## src/rtl/jtag_tap_core.sv

```systemverilog
// IEEE 1149.1 TAP core: TAP controller, instruction register, BYPASS and IDCODE
// data registers, and steering of up to NUM_USER external user DR chains onto TDO.
module jtag_tap_core #(
    parameter int unsigned IR_WIDTH   = 4,
    parameter logic [31:0] IDCODE_VAL = 32'h1234_5679,
    parameter int unsigned IDCODE_OP  = 1,
    parameter int unsigned USER_BASE  = 8,
    parameter int unsigned NUM_USER   = 2
) (
    input  logic                TCK,
    input  logic                TRST,
    input  logic                TMS,
    input  logic                TDI,
    output logic                TDO,
    output logic                TDO_EN,
    output logic [3:0]          state_out,
    output logic [IR_WIDTH-1:0] ir_out,
    output logic                test_logic_reset,
    output logic                capture_dr,
    output logic                shift_dr,
    output logic                update_dr,
    output logic [NUM_USER-1:0] user_sel,
    input  logic [NUM_USER-1:0] user_tdo
);

    typedef enum logic [3:0] {
        TLR    = 4'h0, RTI    = 4'h1, SEL_DR = 4'h2, CAP_DR = 4'h3,
        SH_DR  = 4'h4, EX1_DR = 4'h5, PAU_DR = 4'h6, EX2_DR = 4'h7,
        UPD_DR = 4'h8, SEL_IR = 4'h9, CAP_IR = 4'hA, SH_IR  = 4'hB,
        EX1_IR = 4'hC, PAU_IR = 4'hD, EX2_IR = 4'hE, UPD_IR = 4'hF
    } tap_state_e;

    localparam logic [IR_WIDTH-1:0] IDCODE_IR  = IR_WIDTH'(IDCODE_OP);
    localparam logic [IR_WIDTH-1:0] IR_CAPTURE = IR_WIDTH'(1);
    localparam logic [IR_WIDTH-1:0] IR_ONES    = '1;

    tap_state_e            state;
    tap_state_e            state_next;
    logic [IR_WIDTH-1:0]   ir;
    logic [IR_WIDTH-1:0]   ir_sr;
    logic                  bypass_reg;
    logic [31:0]           idcode_sr;
    logic                  sel_idcode;
    logic                  sel_user;
    logic                  sel_bypass;
    logic [NUM_USER-1:0]   user_sel_c;
    logic                  dr_tdo;

    // NOTE: every signal written in an always_comb gets a default first, so no
    // path through the block can leave it unassigned and infer a latch.
    always_comb begin
        state_next = state;
        case (state)
            TLR:     state_next = TMS ? TLR    : RTI;
            RTI:     state_next = TMS ? SEL_DR : RTI;
            SEL_DR:  state_next = TMS ? SEL_IR : CAP_DR;
            CAP_DR:  state_next = TMS ? EX1_DR : SH_DR;
            SH_DR:   state_next = TMS ? EX1_DR : SH_DR;
            EX1_DR:  state_next = TMS ? UPD_DR : PAU_DR;
            PAU_DR:  state_next = TMS ? EX2_DR : PAU_DR;
            EX2_DR:  state_next = TMS ? UPD_DR : SH_DR;
            UPD_DR:  state_next = TMS ? SEL_DR : RTI;
            SEL_IR:  state_next = TMS ? TLR    : CAP_IR;
            CAP_IR:  state_next = TMS ? EX1_IR : SH_IR;
            SH_IR:   state_next = TMS ? EX1_IR : SH_IR;
            EX1_IR:  state_next = TMS ? UPD_IR : PAU_IR;
            PAU_IR:  state_next = TMS ? EX2_IR : PAU_IR;
            EX2_IR:  state_next = TMS ? UPD_IR : SH_IR;
            UPD_IR:  state_next = TMS ? SEL_DR : RTI;
            default: state_next = TLR;
        endcase
    end

    // NOTE: sequential state uses non-blocking assignments so every register
    // samples the pre-edge values, independent of block ordering.
    always_ff @(posedge TCK or negedge TRST) begin
        if (!TRST) state <= TLR;
        else       state <= state_next;
    end

    // Instruction decode; an all-ones opcode is always BYPASS.
    always_comb begin
        sel_idcode = (ir == IDCODE_IR) && (ir != IR_ONES);
        user_sel_c = '0;
        for (int k = 0; k < NUM_USER; k++) begin
            if (!sel_idcode && (ir == IR_WIDTH'(USER_BASE + k)))
                user_sel_c[k] = 1'b1;
        end
        sel_user   = |user_sel_c;
        sel_bypass = !sel_idcode && !sel_user;
    end

    // Reload on the edge that enters TLR, so ir is valid as soon as TLR is.
    always_ff @(posedge TCK or negedge TRST) begin
        if (!TRST)                    ir <= IDCODE_IR;
        else if (state_next == TLR)   ir <= IDCODE_IR;
        else if (state == UPD_IR)     ir <= ir_sr;
    end

    always_ff @(posedge TCK or negedge TRST) begin
        if (!TRST)                ir_sr <= IR_CAPTURE;
        else if (state == CAP_IR) ir_sr <= IR_CAPTURE;
        else if (state == SH_IR)  ir_sr <= {TDI, ir_sr[IR_WIDTH-1:1]};
    end

    always_ff @(posedge TCK or negedge TRST) begin
        if (!TRST) begin
            bypass_reg <= 1'b0;
            idcode_sr  <= IDCODE_VAL;
        end else begin
            if (sel_bypass && state == CAP_DR) bypass_reg <= 1'b0;
            if (sel_bypass && state == SH_DR)  bypass_reg <= TDI;
            if (sel_idcode && state == CAP_DR) idcode_sr  <= IDCODE_VAL;
            if (sel_idcode && state == SH_DR)  idcode_sr  <= {TDI, idcode_sr[31:1]};
        end
    end

    // user_sel is one-hot, so masking and OR-reducing acts as the chain mux.
    always_comb begin
        dr_tdo = bypass_reg;
        if (sel_user)        dr_tdo = |(user_tdo & user_sel_c);
        else if (sel_idcode) dr_tdo = idcode_sr[0];
    end

    always_ff @(negedge TCK or negedge TRST) begin
        if (!TRST) begin
            TDO    <= 1'b0;
            TDO_EN <= 1'b0;
        end else begin
            case (state)
                SH_IR: begin
                    TDO    <= ir_sr[0];
                    TDO_EN <= 1'b1;
                end
                SH_DR: begin
                    TDO    <= dr_tdo;
                    TDO_EN <= 1'b1;
                end
                default: begin
                    TDO    <= 1'b0;
                    TDO_EN <= 1'b0;
                end
            endcase
        end
    end

    assign state_out        = state;
    assign ir_out           = ir;
    assign user_sel         = user_sel_c;
    assign test_logic_reset = (state == TLR);
    assign capture_dr       = (state == CAP_DR) && sel_user;
    assign shift_dr         = (state == SH_DR)  && sel_user;
    assign update_dr        = (state == UPD_DR) && sel_user;

endmodule

```

## config.mk

```make
export PLATFORM = ihp-sg13g2
export DESIGN_NAME = jtag_tap_core
export DESIGN_NICKNAME = d
export VERILOG_FILES = /design/src/rtl/jtag_tap_core.sv
export SDC_FILE = /design/constraint.sdc
export NUM_CORES = 1
export LEC_CHECK = 0
export BUFFER_PORTS_ARGS = -buffer_cell sg13g2_buf_2
export CAP_MARGIN = 20
export CORE_ASPECT_RATIO = 0.9
export CORE_MARGIN = 20
export CORE_UTILIZATION = 45
export DETAILED_ROUTE_END_ITERATION = 6
export HOLD_SLACK_MARGIN = 0.1
export PLACE_DENSITY = 0.75
export SLEW_MARGIN = 20
export SYNTH_ARGS = -nofsm -noshare
export SYNTH_HDL_FRONTEND = slang
export SYNTH_SLANG_ARGS = --single-unit
```

## constraint.sdc

```tcl
create_clock -name TCK -period 1.1 [get_ports TCK]
set_input_delay 0.055 -clock TCK [delete_from_list [all_inputs] [get_ports TCK]]
set_output_delay 0.055 -clock TCK [all_outputs]
set_load 0.03 [all_outputs]
```

; Word-level counts from Yosys, hierarchy flattened
; Index checks and enable logic that the tools add are counted.
; W data, S select, Z words.
[word_totals]
reg_bits = 47
out_inout_bits = 16
inputBits = 6
wordCells = 79
[classes]
eq_ne = 19
n_reduce_logical = 25
mux = 27
bitwise = 1
[op_table]
columns = operator, n
row1 = $mux W32, 2
row2 = $pmux W4 S12, 1
row3 = $eq A4 B4 Y1 const B, 10
row4 = $mux W4, 8
row5 = $eq A4 B3 Y1 const B, 4
row6 = $logic_and A1 B1 Y1, 11
row7 = $mux W1, 10
row8 = $reduce_or A2 Y1, 5
row9 = $eq A4 B1 Y1 const B, 2
row10 = $eq A4 B2 Y1 const B, 2
row11 = $logic_not A4 Y1, 2
row12 = $reduce_bool A2 Y1, 4
row13 = $mux W2, 3
row14 = $mux W3, 2
row15 = $ne A4 B4 Y1 const B, 1
row16 = $reduce_or A3 Y1, 1
row17 = $and A2 B2 Y2, 1
row18 = $logic_not A1 Y1, 2
row19 = $pmux W1 S2, 1

; Depth between registers and ports, before layout
[depth]
word_depth = 11
mapped_depth = 7
mapped_depth_nobuf = 4

==> flow_summary_export.csv <==
group,metric,value,unit
drt,metal4WireLength,51,µm
critical_path,critical_path.max_fanout,3,
synth,synthesis.nets,232,
critical_path,critPathKind,"reg2reg",
global_routing,grt_pass1_vias,1847,
clock_network,clock-sinks,47,
sta,final-max-slew-violation-count,0,
power,power_density,1340,mW/mm²
global_routing,grt_first_pass_wirelength,11200,µm
sta,clock-skew-final,10.5,ps
critical_path,cp_slowest_stage_delay,240,ps
global_routing,grt_antenna_before_repair,0,
synth,unique_masters_post_synth,32,
final_layout,synthToLayoutAreaGrowth,23.3,%
drt,metal2Wirelength,3870,µm
synth,synthesis.area_per_instance,18.0,µm²
drt,routed_wire_length_per_instance,21.6,µm
final_layout,largest_register_ff_count,32,
sta,fanout_violations,0,
synth,netlist_top_cells_area,"sg13g2_dfrbpq_1 57%, sg13g2_o21ai_1 14%, sg13g2_nand2_2 2.9%",
floorplanning,tapCellCount,0,
sta,finalSetupViolations,34,
global_routing,global_route.usage.total,5.33,%
floorplanning,rows,23,
synth,synth-seq-area-share,56.5,%
outcome,failed_checks,"setup timing",
floorplanning,design.portCount,22,
final_layout,final_design_area_no_fill,0.00502,mm²
critical_path,critPathSlowestCell,"sg13g2_or4_1",
sta,timing.final.ws_setup,-234,ps
drt,first_pass_drt_iterations,4,
floorplanning,dieArea,0.0183,mm²
synth,synth_largest_area_cell,"sg13g2_dfrbpq_1",
clock_network,worst_setup_hold_path_clk_slew,50,ps
clock_network,number_of_buffers_created_by_cts,9,
clock_network,cts_tree,"done",
final_layout,fillCellCount,460,
critical_path,critPathRequiredTime,640,ps
floorplanning,die-width,140,µm
sta,grt_setup_unrepaired,"true",
drt,route.antenna.remaining_nets,0,
drt,routed_wl,6900,µm
critical_path,setup.worst_path.start_class,"flip-flop",
synth,area_share_of_the_largest_cell_type_after_synthesis,56.5,%
clock_network,max_root_sink_buffers,2,
job,timing.max_cap.violations,0,
critical_path,crit_path_cell_trace,"or4_1 > nor2_2 > a221oi_1 > o21ai_1",
floorplanning,initial_standard_cell_utilization_of_the_core,46.9,%
synth,netlist_instances,226,
sta,slew_headroom,91.1,%
floorplanning,chipHeight,130,µm
drt,wl_metal3,2980,µm
global_routing,globalRoute.totalOverflow,0,
worst_hold_path,min-delay-path-class,"in2reg",
drt,detail_route.iter0.violations,67,
power,total_leakage_power,262,nW
critical_path,worstSetupEndpointType,"flip-flop",
synth,synth.yosys.warnings,1,
sta,hold_viol_final,0,
final_layout,register_area,0.00232,mm²
placed_design,finalWeightedCongestion,0.482,
drt,drc_errors,0,
final_layout,finalNetCount,321,
synth,synth.ff_latch_count,47,
drt,topRoutingLayerUsed,"Metal4",
floorplanning,fp.coreArea,0.00868,mm²
clock_network,worst_skew_pair.late_latency,230,ps
final_layout,multi_input_comb_area,0.00145,mm²
final_layout,final_cell_count_no_fill,320,
power,design_power_total,6.74,mW
drt,routed-via-count,1804,
clock_network,ctsHtreeMaxLevel,3,
clock_network,cts.root.buffer_cell,"sg13g2_buf_4",
placed_design,place.port_buffers,21,
placed_design,postPlaceCellArea,0.00451,mm²
final_layout,final_layout_size_suffix_gt1_share,27.2,%
final_layout,largest_register,"idcode_sr",
global_routing,grt_start_max_net_pins,9,
placed_design,dpl.hpwl,5210,µm
placed_design,placed_cells,289,
synth,syn-cell-area,0.00407,mm²
drt,drt-vias-per-instance,5.64,
critical_path,worstPathArrival,870,ps
power,ir_drop,24.0,mV
outcome,outcome,"finished with violations",
sta,worstMarginPinSlew,223,ps
final_layout,num_antenna_cells,0,
-- synth_stat cells (all sizes together) --
cell	n
nand2b	2
a21oi	2
or3	1
a221oi	3
xor2	1
nor2	12
nor3	4
a22oi	3
or4	1
a21o	2
nand3	1
and2	7
nand2	22
xnor2	1
buf	18
mux2	6
inv	18
nand4	1
or2	3
nor2b	4
o21ai	63
and3	1
and4	1
dfrbpq	47
nor4	2
-- per-stage QoR --
stage          worst slack, ps  util (%)  hold slack, ps  TNS (ps)
2_1_floorplan             -315         -             144      -539
3_3_place_gp              -181      52.0             252      -689
3_5_place_dp              -213      52.0             257      -985
4_1_cts                   -215      56.1             156      -305
5_1_grt                   -256      57.9             203     -2970
6_report                  -234      57.9             163     -2030
-- cell families (layout without fill, tap and decap cells) --
logic type / after synthesis / after routing / synth area share [%]
compound gates: 73 / 73 / 17.0
simple gates: 62 / 62 / 14.5
flops: 47 / 47 / 56.5
buf+inv: 36 / 130 / 8.64
mux: 6 / 6 / 2.67
xor+xnor: 2 / 2 / 0.713
-- cell usage in the layout (no fill, tap or decap), drive strengths merged, types with 4 or more instances in the layout --
cell	netlist	final
buf	18	108
o21ai	63	63
dfrbpq	47	47
nand2	22	22
inv	18	20
nor2	12	12
and2	7	7
mux2	6	6
nor2b	4	4
nor3	4	4
-- power breakdown --
group	total [mW]	switching (mW)	internal (mW)
Combinational	2.39	1.28	1.12
Clock	0.748	0.378	0.370
Sequential	3.60	0.268	3.33
Total	6.74	1.92	4.81
-- metal layers --
metal | global-route usage [%] | vias up
Metal1 | - | 990
Metal2 | 13.2 | 802
Metal3 | 8.65 | 12
Metal4 | 0 | 0
Metal5 | 0 | -
-- critical path: cells and delay by family (launching register included) --
family / cells / cell delay, ps
AO/OA/AOI/OAI: 2 / 150
flip-flops: 1 / 200
AND/OR/NAND/NOR: 2 / 300
-- final cells by class --
class | count | share of cell area, %
flip-flops and latches | 47 | 46.2
multi-input cells | 143 | 28.8
repair buffers | 95 | 19.4
clock buffers | 15 | 3.47
inverters | 17 | 1.84
clock inverters | 3 | 0.325
-- path summary, 6_finish.rpt --
kind	from	endpoint	slack, ps	depth (start not counted)
max	ir_out[3]	TDO	-230	4
max reg2reg	ir_out[3]	TDO	-230	4
max in group asynchronous	TRST	TDO_EN	70	2
min in group asynchronous	TRST	state_out[1]	450	2
min	TMS	state_out[3]	160	3
min reg2reg	idcode_sr[28]	idcode_sr[27]	270	1
-- timing repair --
item,in CTS,in global routing
hold buffers,2,0
endpoints found under the setup margin,33,40
pin swaps,4,7
endpoints found under the hold margin,6,0
setup buffers,7,7
gates resized for setup,24,23
No activity file was read; power rests on OpenSTA's default activity.
